<file path="config.mk">
export PLATFORM = ihp-sg13g2
export DESIGN_NAME = axi4_rd_mix_interconnect_m2s
export DESIGN_NICKNAME = d
export VERILOG_FILES = /design/src/rtl/axi4_rd_mix_interconnect_m2s.sv
export SDC_FILE = /design/constraint.sdc
export NUM_CORES = 1
export LEC_CHECK = 0
export ABC_AREA = 0
export BUFFER_PORTS_ARGS = -buffer_cell sg13g2_buf_4
export CORE_AREA = 20 20 327 330
export DETAILED_ROUTE_END_ITERATION = 7
export DIE_AREA = 0 0 347 350
export GPL_ROUTABILITY_DRIVEN = 0
export PLACE_DENSITY = 0.59
export SLEW_MARGIN = 20
export SYNTH_ARGS = -nofsm -noshare
export SYNTH_HDL_FRONTEND = slang
export SYNTH_SLANG_ARGS = --single-unit
</file>
<file path="constraint.sdc">
create_clock -name axi_aclk -period 1.45 [get_ports axi_aclk]
set_input_delay 0.29 -clock axi_aclk [delete_from_list [all_inputs] [get_ports axi_aclk]]
set_output_delay 0.29 -clock axi_aclk [all_outputs]
set_load 0.02 [all_outputs]
</file>
<file path="src/rtl/axi4_rd_mix_interconnect_m2s.sv">
// Merges NUM AXI4 read masters onto one downstream read port: round-robin AR with a port-index ID prefix, R routed back by that prefix.
// AR costs 2 cycles per grant; the R path is a 1-cycle register slice that stalls m_rready while a held beat waits on its port's rready.
module axi4_rd_mix_interconnect_m2s #(
  parameter int NUM     = 8,
  parameter int IDW     = 4,
  parameter int ADDRW   = 32,
  parameter int DATAW   = 256,
  parameter int MAX_OUT = 8,
  localparam int NSIZE  = $clog2(NUM),
  localparam int DIDW   = IDW + NSIZE
) (
  input  logic                   axi_aclk,
  input  logic                   axi_aresetn,
  input  logic [NUM-1:0]         s_arvalid,
  output logic [NUM-1:0]         s_arready,
  input  logic [NUM*IDW-1:0]     s_arid,
  input  logic [NUM*ADDRW-1:0]   s_araddr,
  input  logic [NUM*8-1:0]       s_arlen,
  input  logic [NUM*3-1:0]       s_arsize,
  input  logic [NUM*2-1:0]       s_arburst,
  output logic [NUM-1:0]         s_rvalid,
  input  logic [NUM-1:0]         s_rready,
  output logic [IDW-1:0]         s_rid,
  output logic [DATAW-1:0]       s_rdata,
  output logic [1:0]             s_rresp,
  output logic                   s_rlast,
  output logic                   m_arvalid,
  input  logic                   m_arready,
  output logic [DIDW-1:0]        m_arid,
  output logic [ADDRW-1:0]       m_araddr,
  output logic [7:0]             m_arlen,
  output logic [2:0]             m_arsize,
  output logic [1:0]             m_arburst,
  input  logic                   m_rvalid,
  output logic                   m_rready,
  input  logic [DIDW-1:0]        m_rid,
  input  logic [DATAW-1:0]       m_rdata,
  input  logic [1:0]             m_rresp,
  input  logic                   m_rlast,
  output logic                   route_err
);
  localparam int CW = $clog2(MAX_OUT + 1);

  typedef enum logic {IDLE, GRANT} state_t;

  state_t           state;
  logic [NSIZE-1:0] g, last_grant, pick, idx;
  logic             found;
  logic [NUM-1:0]   cand, inc, dec;
  logic [CW-1:0]    cnt [NUM];

  logic             r_full, r_last, r_out_fire, dst_ok;
  logic [DIDW-1:0]  r_id;
  logic [DATAW-1:0] r_data;
  logic [1:0]       r_resp;
  logic [NSIZE-1:0] dst;

  always_comb begin
    for (int i = 0; i < NUM; i++) cand[i] = s_arvalid[i] && (int'(cnt[i]) < MAX_OUT);
  end

  // First eligible port strictly after the previous winner, wrapping at NUM.
  always_comb begin
    found = 1'b0;
    pick  = '0;
    idx   = '0;
    for (int k = 1; k <= NUM; k++) begin
      idx = NSIZE'((int'(last_grant) + k) % NUM);
      if (!found && cand[idx]) begin
        found = 1'b1;
        pick  = idx;
      end
    end
  end

  always_ff @(posedge axi_aclk or negedge axi_aresetn) begin
    if (!axi_aresetn) begin
      state      <= IDLE;
      g          <= '0;
      last_grant <= NSIZE'(NUM - 1);
      m_arvalid  <= 1'b0;
    end else begin
      case (state)
        IDLE: if (found) begin
          g         <= pick;
          m_arvalid <= 1'b1;
          state     <= GRANT;
        end
        GRANT: if (m_arready) begin
          last_grant <= g;
          m_arvalid  <= 1'b0;
          state      <= IDLE;
        end
        default: state <= IDLE;
      endcase
    end
  end

  always_comb begin
    s_arready = '0;
    if (m_arvalid) s_arready[g] = m_arready;
  end

  assign m_arid    = {g, s_arid[int'(g)*IDW +: IDW]};
  assign m_araddr  = s_araddr[int'(g)*ADDRW +: ADDRW];
  assign m_arlen   = s_arlen[int'(g)*8 +: 8];
  assign m_arsize  = s_arsize[int'(g)*3 +: 3];
  assign m_arburst = s_arburst[int'(g)*2 +: 2];

  assign dst    = r_id[DIDW-1:IDW];
  assign dst_ok = int'(dst) < NUM;
  assign s_rid  = r_id[IDW-1:0];
  assign s_rdata = r_data;
  assign s_rresp = r_resp;
  assign s_rlast = r_last;

  // An unroutable beat drains on its own so it cannot wedge the return path.
  always_comb begin
    r_out_fire = r_full && !dst_ok;
    for (int i = 0; i < NUM; i++) begin
      s_rvalid[i] = r_full && (int'(dst) == i);
      if (s_rvalid[i] && s_rready[i]) r_out_fire = 1'b1;
    end
  end

  assign m_rready = !r_full || r_out_fire;

  always_ff @(posedge axi_aclk or negedge axi_aresetn) begin
    if (!axi_aresetn) begin
      r_full    <= 1'b0;
      r_id      <= '0;
      r_data    <= '0;
      r_resp    <= '0;
      r_last    <= 1'b0;
      route_err <= 1'b0;
    end else begin
      if (m_rvalid && m_rready) begin
        r_full <= 1'b1;
        r_id   <= m_rid;
        r_data <= m_rdata;
        r_resp <= m_rresp;
        r_last <= m_rlast;
      end else if (r_out_fire) begin
        r_full <= 1'b0;
      end
      if (r_full && !dst_ok) route_err <= 1'b1;
    end
  end

  always_comb begin
    for (int i = 0; i < NUM; i++) begin
      inc[i] = m_arvalid && m_arready && (int'(g) == i);
      dec[i] = s_rvalid[i] && s_rready[i] && r_last;
    end
  end

  always_ff @(posedge axi_aclk or negedge axi_aresetn) begin
    if (!axi_aresetn) begin
      for (int i = 0; i < NUM; i++) cnt[i] <= '0;
    end else begin
      for (int i = 0; i < NUM; i++) begin
        if (inc[i] && !dec[i])      cnt[i] <= cnt[i] + CW'(1);
        else if (dec[i] && !inc[i]) cnt[i] <= cnt[i] - CW'(1);
      end
    end
  end
endmodule

</file>
* Word level (Yosys, flattened, before mapping)
Index checks and enable logic that the tools add are counted.
** Word-level totals
- Flip-flop bits (word level) :: 307
- Input bits :: 678
- Logic and storage cells :: 255
** Cells by class
- Add/sub/neg operators :: 24
- $mul :: 1
- $lt $le $gt $ge :: 18
- Equal/unequal tests :: 16
- Shift operators :: 5
- Mux-type cells :: 67
- Bitwise gates (word level) :: 2
- Reductions and logical operators :: 105
** Operators by type and width (number)
- 256-bit by 9-bit variable part select with 32-bit output :: 1
- 1-bit logical AND :: 66
- 4-bit 2-to-1 mux :: 16
- 64-bit by 7-bit variable part select with 8-bit output :: 1
- 3-bit by 4-bit less-than comparator with 1-bit output (second input constant) :: 9
- 4-bit by 1-bit adder with 4-bit output (second input constant) :: 8
- 4-bit less-than comparator (second input constant) :: 8
- 32-bit by 6-bit variable part select with 4-bit output :: 1
- 4-bit by 1-bit subtractor with 4-bit output (second input constant) :: 8
- 1-bit 2-to-1 mux :: 31
- 1-bit binary-select mux with 3-bit select :: 8
- 3-bit == test (second input constant) :: 8
- 1-bit zero test :: 24
- 3-bit 2-to-1 mux :: 8
- 24-bit by 6-bit variable part select with 3-bit output :: 1
- 2-bit nonzero test :: 9
- 16-bit by 5-bit variable part select with 2-bit output :: 1
- 3-bit adder (second input constant) :: 4
- 3-bit by 2-bit == test with 1-bit output (second input constant) :: 4
- 8-bit bitwise AND :: 1
- 8-bit 2-to-1 mux :: 1
- 3-bit by 1-bit adder with 3-bit output (second input constant) :: 2
- 3-bit by 2-bit adder with 3-bit output (second input constant) :: 2
- 3-bit by 1-bit == test with 1-bit output (second input constant) :: 2
- 9 further kinds :: 14

* Longest topological paths before layout
Gate-level depths: netlist of run 1.
- Word-level depth :: 28
- Depth in mapped cells :: 13
- Mapped depth without buffers :: 8

* Worst setup path after synthesis of run 1
OpenSTA, ideal clock, no wires.
- Path type :: register to output
- Start :: register g[1]
- End :: output m_araddr[12]
- Data arrival time :: 1.286 ns
- Data required time :: 1.160 ns
- Path slack :: -0.126 ns
- Stages on the path, launching flop included :: 6
- Cell sequence :: dfrbpq_1 buf_1 buf_1 buf_1 mux4_1 mux2_1
** Between the ends
- Word-level cells in the longest chain between the ends :: 1
** Ends and longest elaborated chain
- start: declaration :: line 47 : logic [NSIZE-1:0] g, last_grant, pick, idx;
- start signal: assignment :: line 85 : g <= pick;
- 256-bit by 9-bit variable part select with 32-bit output :: line 105 : assign m_araddr = s_araddr[int'(g)*ADDRW +: ADDRW];
- end: declaration :: line 30 : output logic [ADDRW-1:0] m_araddr,
No other way between the ends.

* Worst setup path in the final report of run 1
- Start :: register r_id[6]
- End :: register r_data[51] (netlist: s_rdata[51])
** Between the ends
- Word-level cells in the longest chain between the ends :: 13
** Ends and longest elaborated chain
- start: declaration :: line 53 : logic [DIDW-1:0] r_id;
- start signal: assignment :: line 139 : r_id <= m_rid;
- 3-bit zero test :: line 121 : s_rvalid[i] = r_full && (int'(dst) == i);
- 1-bit logical AND :: line 121
- 1-bit logical AND :: line 122 : if (s_rvalid[i] && s_rready[i]) r_out_fire = 1'b1;
- 1-bit 2-to-1 mux (7 in series) :: line 122
- 1-bit 2-to-1 mux (*) :: line 122
- 1-bit logical OR (*) :: line 126 : assign m_rready = !r_full || r_out_fire;
- 1-bit logical AND (*) :: line 137 : if (m_rvalid && m_rready) begin
- end signal: assignment :: line 140 : r_data <= m_rdata;
- end: declaration :: line 54 : logic [DATAW-1:0] r_data;
Mark *: on every way between the ends. The rest lies on a longest branch, timed or not.
A chain may end at the register's enable or synchronous reset.

==> impl_metrics.py, run 1 <==
metrics = {
    "outcome": {
        "status": "finished, violations left",
        "violations": "negative setup slack",
    },
    "logic_synthesis": {
        "seq_area_frac_synth": 0.515,
        "postSynthCellCount": 1127,
        "synth_nets": 1805,
        "synthDistinctLibCells": 36,
        "yosysWarnings": 1,
        "avgSynthCellArea_um2": 25.9,
        "synth_area_mm2": 0.0292,
        "ys_seq_elements": 307,
        "synthFlopType": "dfrbpq_1",
    },
    "timing": {
        "finalClockSkew_ns": 0.00795,
        "final_hold_viol_count": 0,
        "slew_viol_final": 0,
        "fanout_violations": 0,
        "slew_headroom": 0.902,
        "period_share": 1.04,
        "fmaxAchievable_mhz": 662,
        "period_minus_slack_ns": 1.51,
        "setup_ws_ns": -0.0613,
        "rsz0062_at_grt": "yes",
        "setup_viol": 183,
        "worstMarginPinSlew_ns": 0.246,
    },
    "critical_path": {
        "path_buf_inv": 5,
        "critPathLaunchType": "flop",
        "worstPathCellList": "mux2_1 > a221oi_1 > and4_1 > inv_2 > nand2_2 > buf_16 > buf_16 > buf_4 > buf_16 > mux2_1",
        "crit_fanout": 8,
        "startpoint": "r_id[6]",
        "criticalPathCategory": "reg -> reg",
        "rr_startpoint": "r_id[6]",
        "crit_path_max_incr_delay_ns": 0.21,
        "crit_path_end_kind": "flop",
        "critPathRequiredTime_ns": 1.60,
        "cp_top_family": "buffers and inverters",
        "cp_common_cell": "buf_16",
        "worstPathArrival_ns": 1.67,
        "crit_slowest_cell": "dfrbpq_2",
    },
    "placement": {
        "dp_hpwl_mm": 108,
        "io_buffers": 1010,
        "place_ws_ns": -0.384,
    },
    "run": {
        "drv_cap": 0,
    },
    "drt": {
        "num_vias": 14597,
        "wl_per_cell_um": 49.4,
        "drtIter0Drc": 822,
        "firstDrtPassIters": 4,
        "viasPerCell": 5.96,
        "ant_nets": 0,
        "drc": 0,
        "finalWirelength_mm": 121,
    },
    "power_and_ir_drop": {
        "fin_total_pwr_mw": 57.4,
        "ir_worst_vdd_mv": 18.2,
        "p_switching_mw": 16.1,
        "swShare": 0.280,
        "p_seq_frac": 0.337,
        "clkPwrFrac": 0.132,
        "power.internal_mw": 41.3,
        "combPwrFrac": 0.531,
        "power_per_cell_area_mw_per_mm2": 1110,
        "p_leak_nw": 3260,
    },
    "global_route": {
        "grt_pass1_wl_mm": 160,
        "grt_pass1_vias": 15842,
        "grt_usage": 0.124,
        "grt_overflow": 0,
        "grt_start_max_net_pins": 9,
        "antenna_found_initial": 0,
    },
    "floorplanning": {
        "die_y_um": 350,
        "placementRows": 81,
        "core_mm2": 0.0939,
        "start_util": 0.311,
        "nWellTaps": 0,
        "die_area_mm2": 0.121,
        "pin_count": 1012,
        "die_w_um": 347,
    },
    "cells_and_area": {
        "drive_gt1_frac": 0.529,
        "antenna_cells": 0,
        "synthToLayoutAreaGrowth_pct": 77.4,
        "fin_nets": 3128,
    },
    "worst_hold_path": {
        "hp-start": "m_rdata[154]",
        "hold_path.class": "in -> reg",
    },
    "clock_tree": {
        "cts_inserted_buffers": 48,
        "cts_htree_levels": 3,
        "cts.sinks": 307,
        "cts_tree": "done",
        "cts_buffer_depth": 3,
        "path_clk_slew_ns": 0.03,
        "clock-root-buffer": "buf_16",
        "postCtsHoldBufs": 0,
        "clk_latency_ns": 0.27,
    },
}
-- per-layer routing --
metal,routed length (um),vias up,track usage
Metal1,-,7162,-
Metal5,1060,-,0.00365
Metal2,61900,7118,0.293
Metal4,2700,24,0.00318
Metal3,55500,293,0.206
-- sequential cells by signal (all words and copies together), names as in the netlist --
register and flops:
m_arvalid 1, r_id 7, state 1, r_full 1, s_rlast 1, cnt 32
s_rdata 256, last_grant 3, g 3, s_rresp 2
-- worst paths after layout --
path,slack (ns),end,cells past startpoint
worst max-delay path,-0.06,s_rdata[51],10
worst max register to register,-0.06,s_rdata[51],10
worst min register to register,0.28,cnt[26],1
worst min-delay path,0.21,s_rdata[154],2
max in group asynchronous,0.54,s_rdata[217],5
min in group asynchronous,0.39,s_rdata[95],2
-- placed cells by master (no fill, tap or decap), types with 10 or more instances in the layout --
cell      instances
buf_1           183
dfrbpq_2         10
buf_8            62
nand2b_1         17
o21ai_1          15
buf_4          1002
mux2_1          327
a21oi_1          17
nor2_1           37
mux4_1          110
dfrbpq_1        297
buf_16          130
nand2_1          20
xor2_1           11
xnor2_1          27
buf_2            54
nor2b_1          12
-- synth_stat cells, types with 3 or more instances --
| library cell | n | area share |
|---|---|---|
| mux2_1 | 331 | 0.21 |
| dfrbpq_1 | 307 | 0.52 |
| mux4_1 | 110 | 0.14 |
| buf_1 | 61 | 0.015 |
| nor2_1 | 45 | 0.011 |
| xnor2_1 | 27 | 0.013 |
| nand2_1 | 21 | 0.0052 |
| a21oi_1 | 19 | 0.0059 |
| nand2b_1 | 19 | 0.0059 |
| buf_4 | 18 | 0.0090 |
| buf_8 | 17 | 0.014 |
| nor2b_1 | 17 | 0.0053 |
| o21ai_1 | 15 | 0.0047 |
| nor3_1 | 12 | 0.0037 |
| xor2_1 | 11 | 0.0055 |
| buf_2 | 10 | 0.0031 |
| and2_1 | 9 | 0.0028 |
| inv_1 | 9 | 0.0017 |
| nand3_1 | 9 | 0.0028 |
| or2_1 | 9 | 0.0028 |
| a22oi_1 | 8 | 0.0030 |
| a221oi_1 | 7 | 0.0035 |
| and3_1 | 7 | 0.0030 |
| nand4_1 | 4 | 0.0015 |
| or3_1 | 4 | 0.0017 |
| and4_1 | 3 | 0.0015 |
| inv_2 | 3 | 0.00075 |
| nand2_2 | 3 | 0.0011 |
| nor4_1 | 3 | 0.0011 |
-- worst reg2reg max path, stage by stage (launching register included) --
cell      delay, ns
dfrbpq_2       0.21
mux2_1         0.18
a221oi_1       0.13
and4_1         0.19
inv_2          0.05
nand2_2        0.08
buf_16         0.12
buf_16         0.10
buf_4          0.10
buf_16         0.07
mux2_1         0.15
-- cells by family after synthesis --
| logic type | count (synthesis) | synth area share |
|---|---|---|
| XOR/XNOR | 38 | 0.0189 |
| buffers and inverters | 120 | 0.0465 |
| multiplexers | 441 | 0.349 |
| flip-flops | 307 | 0.515 |
| other | 1 | 0.000249 |
| AO/OA/AOI/OAI | 50 | 0.0175 |
| AND/OR/NAND/NOR | 170 | 0.0522 |
-- per-stage QoR --
step	TNS (ns)	std cells	instance area, um^2	util	hold WS, ns
final	-6.27	2450	51800	0.551	0.206
after global routing	-31.80	2450	51800	0.551	0.134
after CTS	-7.24	2402	49600	0.528	0.138
after detailed placement	-32.72	2317	45800	0.488	0.277
after global placement	-20.20	2314	45800	0.488	0.275
after floorplan	-0.130	1127	29200	-	0.264
-- repair_timing --
action / 4_1_cts / 5_1_grt
pin swaps: 12 / 27
gates cloned: 0 / 0
gates resized for setup: 133 / 132
setup buffers: 36 / 51
endpoints found under the setup margin: 274 / 316
-- area by class of cell --
cell class / count / area, um^2
fillers: 4739 / 42100
repair buffers: 1381 / 21500
flip-flops and latches: 307 / 15100
multi-input cells: 699 / 12900
clock buffers: 50 / 2270
inverters: 12 / 78.0
tie cells: 1 / 7.26
-- power groups by stage --
stage	Sequential [mW]	Combinational (mW)	Clock, mW
after floorplan	20.7	12.4	0
after global placement	19.4	25.7	0
after detailed placement	19.3	25.8	0
after CTS	19.4	27.6	7.64
after global routing	19.7	31.8	7.94
final	19.4	30.5	7.59
Power figures use the tool's default switching activity.
==> run 2: changes to the inputs <==
GPL_TIMING_DRIVEN = 0   (was default)
RECOVER_POWER = 100   (was default)
==> impl_metrics.py, run 2 (synthesized netlist as in run 1, its figures left out) <==
metrics = {
    "timing": {
        "setup_ws_ns": -0.150,
        "rsz0062_at_grt": "yes",
        "slew_viol_final": 0,
        "fin_tns_setup_ns": -15.53,
        "fmaxAchievable_mhz": 625,
        "setup_viol": 301,
        "slew_headroom": 0.871,
        "period_minus_slack_ns": 1.60,
        "final_hold_viol_count": 0,
        "finalClockSkew_ns": 0.00681,
        "fanout_violations": 0,
        "timing.hold.ws_ns": 0.203,
        "worstMarginPinSlew_ns": 0.322,
        "period_share": 1.10,
    },
    "critical_path": {
        "crit_slowest_cell": "mux4_1",
        "path_buf_inv": 6,
        "crit_path_end_kind": "output port",
        "criticalPathCategory": "reg -> out",
        "critPathRequiredTime_ns": 1.16,
        "worstPathArrival_ns": 1.31,
        "worstPathCellList": "buf_8 > buf_16 > buf_16 > buf_16 > buf_2 > mux4_1 > mux2_1 > buf_4",
        "critPathLaunchType": "flop",
        "cp_top_family": "buffers and inverters",
        "crit_fanout": 8,
        "cp_common_cell": "buf_16",
        "crit_path_max_incr_delay_ns": 0.23,
    },
    "clock_tree": {
        "clock-root-buffer": "buf_16",
        "cts_htree_levels": 3,
        "clk_latency_ns": 0.28,
        "cts_buffer_depth": 3,
        "cts_tree": "done",
        "path_clk_slew_ns": 0.02,
        "cts.sinks": 307,
        "cts_inserted_buffers": 48,
    },
    "global_route": {
        "antenna_found_initial": 1,
        "grt_pass1_wl_mm": 168,
        "grt_start_max_net_pins": 9,
        "grt_overflow": 0,
        "grt_pass1_vias": 16127,
        "grt_usage": 0.133,
    },
    "outcome": {
        "status": "finished, violations left",
        "violations": "negative setup slack",
    },
    "worst_hold_path": {
        "hold_path.class": "in -> reg",
    },
    "cells_and_area": {
        "final_common_cell": "buf_4",
        "drive_gt1_frac": 0.538,
        "largest_register_ffs": 256,
        "antenna_cells": 0,
        "fillers": 4768,
        "mostFrequentLayoutCells": "1013 x buf_4, 328 x mux2_1, 296 x dfrbpq_1",
        "synthToLayoutAreaGrowth_pct": 76.5,
        "final_core_util": 0.549,
        "fin_nets": 3062,
    },
    "drt": {
        "num_vias": 14581,
        "drc": 0,
        "drt-metal2-wl_mm": 62.7,
        "viasPerCell": 6.12,
        "finalWirelength_mm": 128,
        "firstDrtPassIters": 4,
        "ant_nets": 0,
        "metal3WireLength_mm": 60.5,
        "drtIter0Drc": 799,
        "routed-wl-metal4_mm": 3.52,
        "wl_per_cell_um": 53.9,
    },
    "power_and_ir_drop": {
        "p_leak_nw": 3270,
        "ir_worst_vdd_mv": 14.7,
        "power_per_cell_area_mw_per_mm2": 1130,
        "fin_total_pwr_mw": 58.1,
    },
    "floorplanning": {
        "nWellTaps": 0,
        "die_w_um": 347,
        "pin_count": 1012,
        "die_area_mm2": 0.121,
        "die_y_um": 350,
        "start_util": 0.311,
        "placementRows": 81,
        "core_mm2": 0.0939,
    },
    "placement": {
        "dp_hpwl_mm": 113,
        "io_buffers": 1010,
    },
    "run": {
        "drv_cap": 0,
    },
}
[run 2: cell count changes in the layout (fill, tap and decap cells not counted), sizes merged]
cell / previous run / this run
buf: 1431 / 1365
[run 2: worst paths after layout]
path,to,slack (ns),cells after the start,startpoint
hold / removal,s_rdata[95],0.20,2,m_rdata[95]
max in group asynchronous,s_rdata[212],-0.03,5,axi_aresetn
setup / recovery,m_araddr[8],-0.15,8,g[0]
hold reg to reg,cnt[30],0.28,1,cnt[30]
setup reg to reg,s_rdata[42],-0.09,13,r_id[4]
min in group asynchronous,cnt[15],0.66,2,axi_aresetn
[run 2: metal layers]
layer,track usage,share of wire,vias to the layer above
Metal1,-,-,7053
Metal4,0.00806,0.027,38
Metal5,0.00673,0.014,-
Metal2,0.301,0.49,7167
Metal3,0.224,0.47,323
[run 2: cell type report]
type / instances / area [um^2] / share of cell area
sequential: 307 / 15100 / 0.292
timing repair buffer: 1229 / 19000 / 0.368
buffer: 86 / 2190 / 0.0424
tie: 1 / 7.26 / 0.000141
inverter: 12 / 92.5 / 0.00180
clock buffer: 50 / 2270 / 0.0440
multi-input combinational: 699 / 12900 / 0.251
[run 2: repair_timing]
item	in CTS	in global routing
setup buffers	66	45
hold endpoints to repair	0	0
pin swaps	24	27
endpoints found under the setup margin	380	340
resized for setup	308	127
hold buffers	0	0
[run 2: per-stage QoR]
step / setup WS, ns / std cells / instance area (um^2)
final: -0.150 / 2384 / 51500
after global routing: -0.241 / 2384 / 51500
after CTS: -0.192 / 2356 / 49800
after detailed placement: -0.737 / 2252 / 44700
after global placement: -1.14 / 2137 / 43900
after floorplan: -0.0653 / 1127 / 29200
[run 2: power breakdown]
part	total [mW]	switching (mW)	internal [mW]
clock network	7.62	2.60	5.02
logic	31.3	12.2	19.1
registers	19.2	1.76	17.4
total	58.1	16.5	41.6
==> run 3: changes to the inputs <==
ABC_AREA = 1   (was 0)
CORE_AREA = 20 20 329 332   (was 20 20 327 330)
DIE_AREA = 0 0 349 352   (was 0 0 347 350)
PLACE_DENSITY = 0.56   (was 0.59)
==> impl_metrics.py, run 3 <==
metrics = {
    "outcome": {
        "status": "finished, violations left",
        "violations": "negative setup slack",
    },
    "power_and_ir_drop": {
        "power_per_cell_area_mw_per_mm2": 1140,
        "ir_worst_vdd_mv": 28.9,
        "fin_total_pwr_mw": 57.7,
        "p_leak_nw": 3320,
    },
    "timing": {
        "rsz0062_at_grt": "yes",
        "fanout_violations": 0,
        "worstMarginPinSlew_ns": 0.365,
        "setup_ws_ns": -0.444,
        "final_hold_viol_count": 0,
        "finalClockSkew_ns": 0.00600,
        "period_minus_slack_ns": 1.89,
        "period_share": 1.31,
        "slew_headroom": 0.854,
        "fmaxAchievable_mhz": 528,
        "slew_viol_final": 0,
        "setup_viol": 375,
    },
    "cells_and_area": {
        "drive_gt1_frac": 0.428,
        "mostFrequentLayoutCells": "750 x buf_4, 418 x buf_1, 302 x dfrbpq_1",
        "antenna_cells": 0,
        "largest_register_ffs": 256,
        "regArea_mm2": 0.0150,
        "fin_nets": 3382,
        "final_common_cell": "buf_4",
        "final_core_util": 0.538,
        "fillers": 5024,
        "multi_input_area_mm2": 0.0114,
        "synthToLayoutAreaGrowth_pct": 86.6,
    },
    "critical_path": {
        "rr_startpoint": "g[1]",
        "rrSetupSlack_ns": -0.33,
        "worstRegToRegCells": 23,
        "path_buf_inv": 7,
        "crit_slowest_cell": "dfrbpq_2",
        "crit_path_end_kind": "output port",
        "crit_path_max_incr_delay_ns": 0.21,
        "crit_fanout": 6,
        "worstPathArrival_ns": 1.60,
        "cp.depth": 11,
        "cp_common_cell": "buf_8",
        "startpoint": "g[1]",
        "critPathRequiredTime_ns": 1.16,
        "criticalPathCategory": "reg -> out",
        "worstPathCellList": "buf_8 > buf_1 > nor2_2 > buf_8 > buf_8 > buf_16 > buf_16 > a22oi_1 > and2_1 > a22oi_1 > buf_4",
        "critPathLaunchType": "flop",
        "rr_endpoint": "g[1]",
        "cp_top_family": "buffers and inverters",
        "cp-endpoint": "m_araddr[7]",
    },
    "global_route": {
        "grt_start_max_net_pins": 9,
        "antenna_found_initial": 0,
        "grt_overflow": 0,
        "grt_pass1_wl_mm": 173,
        "grt_pass1_vias": 17081,
        "grt_usage": 0.136,
    },
    "logic_synthesis": {
        "ys_seq_elements": 307,
        "avgSynthCellArea_um2": 20.4,
        "yosysWarnings": 1,
        "synth_comb_area_leader": "multiplexers",
        "synth_top_area_frac": 0.552,
        "synthFlopType": "dfrbpq_1",
        "yosys.area_share.xor_xnor": 0.0213,
        "yosysMostFrequentCell": "dfrbpq_1",
        "synth_area_mm2": 0.0272,
        "seq_area_frac_synth": 0.552,
        "synth_top_area_cell": "dfrbpq_1",
        "synth_common_cells": "307 x dfrbpq_1, 263 x mux2_1, 116 x a22oi_1, 95 x nand2_1, 86 x a221oi_1",
        "postSynthCellCount": 1335,
        "synthSimpleGateAreaFrac": 0.0844,
        "synth_compound_area_frac": 0.126,
        "synth_nets": 2013,
        "synthTopCellsByArea": "dfrbpq_1 55%, mux2_1 18%, a22oi_1 4.6%",
        "synth_mux_area_frac": 0.175,
        "synthDistinctLibCells": 34,
    },
    "drt": {
        "routed-wl-metal4_mm": 6.75,
        "drtIter0Drc": 1196,
        "drt-metal2-wl_mm": 57.5,
        "drc": 0,
        "metal3WireLength_mm": 71.2,
        "num_vias": 16764,
        "firstDrtPassIters": 5,
        "finalWirelength_mm": 137,
        "wl_per_cell_um": 50.6,
        "ant_nets": 0,
        "viasPerCell": 6.20,
    },
    "placement": {
        "io_buffers": 1010,
        "dp_hpwl_mm": 117,
    },
    "clock_tree": {
        "clk_latency_ns": 0.28,
        "clock-root-buffer": "buf_16",
        "cts_buffer_depth": 3,
        "path_clk_slew_ns": 0.03,
        "cts_inserted_buffers": 48,
        "cts_tree": "done",
        "cts_htree_levels": 3,
        "cts.sinks": 307,
        "postCtsHoldBufs": 0,
    },
    "worst_hold_path": {
        "hold_path.class": "in -> reg",
        "hold_depth": 3,
    },
    "floorplanning": {
        "pin_count": 1012,
        "nWellTaps": 0,
        "die_y_um": 352,
        "die_w_um": 349,
        "placementRows": 81,
        "core_mm2": 0.0945,
        "start_util": 0.288,
        "die_area_mm2": 0.123,
    },
    "run": {
        "drv_cap": 0,
    },
}
run 3: cells by family after synthesis:
kind of cell / Yosys count
muxes: 263
AOI/OAI and AO/OA: 298
other: 1
and+or+nand+nor: 270
DFF: 307
buffers and inverters: 156
xor gates and xnor gates: 40
run 3: worst min path at each step:
stage	from	to	slack, ns
6_report	m_rlast	s_rlast	0.18
5_1_grt	m_rdata[11]	s_rdata[11]	0.11
4_1_cts	m_rdata[235]	s_rdata[235]	0.11
3_5_place_dp	cnt[7]	cnt[7]	0.27
3_3_place_gp	cnt[23]	cnt[23]	0.27
2_1_floorplan	cnt[15]	cnt[15]	0.26
run 3: worst min-delay path: cells and delay by family:
kind	cells	cell delay (ns)
buffers and inverters	1	0.06
and+or+nand+nor	1	0.05
AOI/OAI and AO/OA	1	0.03
run 3: timing repair:
action,in CTS,in global routing
gates resized for setup,301,341
endpoints found under the hold margin,0,0
setup buffers,37,148
pin swaps,20,99
endpoints found under the setup margin,372,386
run 3: area by class of cell:
cell class / instances / share of cell area
buffer: 88 / 0.0488
tie: 1 / 0.000143
timing repair buffer: 1327 / 0.377
inverter: 60 / 0.00803
multi-input combinational: 871 / 0.225
clock buffer: 50 / 0.0446
sequential: 307 / 0.296
run 3: where the power goes:
group          internal [mW]  switching, mW
Sequential              17.4           1.55
Clock                   5.01           2.61
Combinational           16.6           14.5
run 3: routing by layer:
layer	GRT usage	part of all wire	up-vias
Metal5	0.00471	0.0097	-
Metal4	0.00562	0.049	50
Metal3	0.256	0.52	724
Metal2	0.277	0.42	8100
Metal1	-	-	7890
run 3: stage by stage:
step / setup slack [ns] / hold WS, ns / TNS, ns / instance area (um^2) / instances
2_1_floorplan: -0.0675 / 0.260 / -14.43 / 28300 / 1335
3_3_place_gp: -1.24 / 0.273 / -421.74 / 42900 / 2345
3_5_place_dp: -1.73 / 0.274 / -393.90 / 43900 / 2482
4_1_cts: -0.417 / 0.113 / -85.10 / 48300 / 2568
5_1_grt: -0.565 / 0.109 / -130.44 / 50800 / 2704
6_report: -0.444 / 0.180 / -88.05 / 50800 / 2704
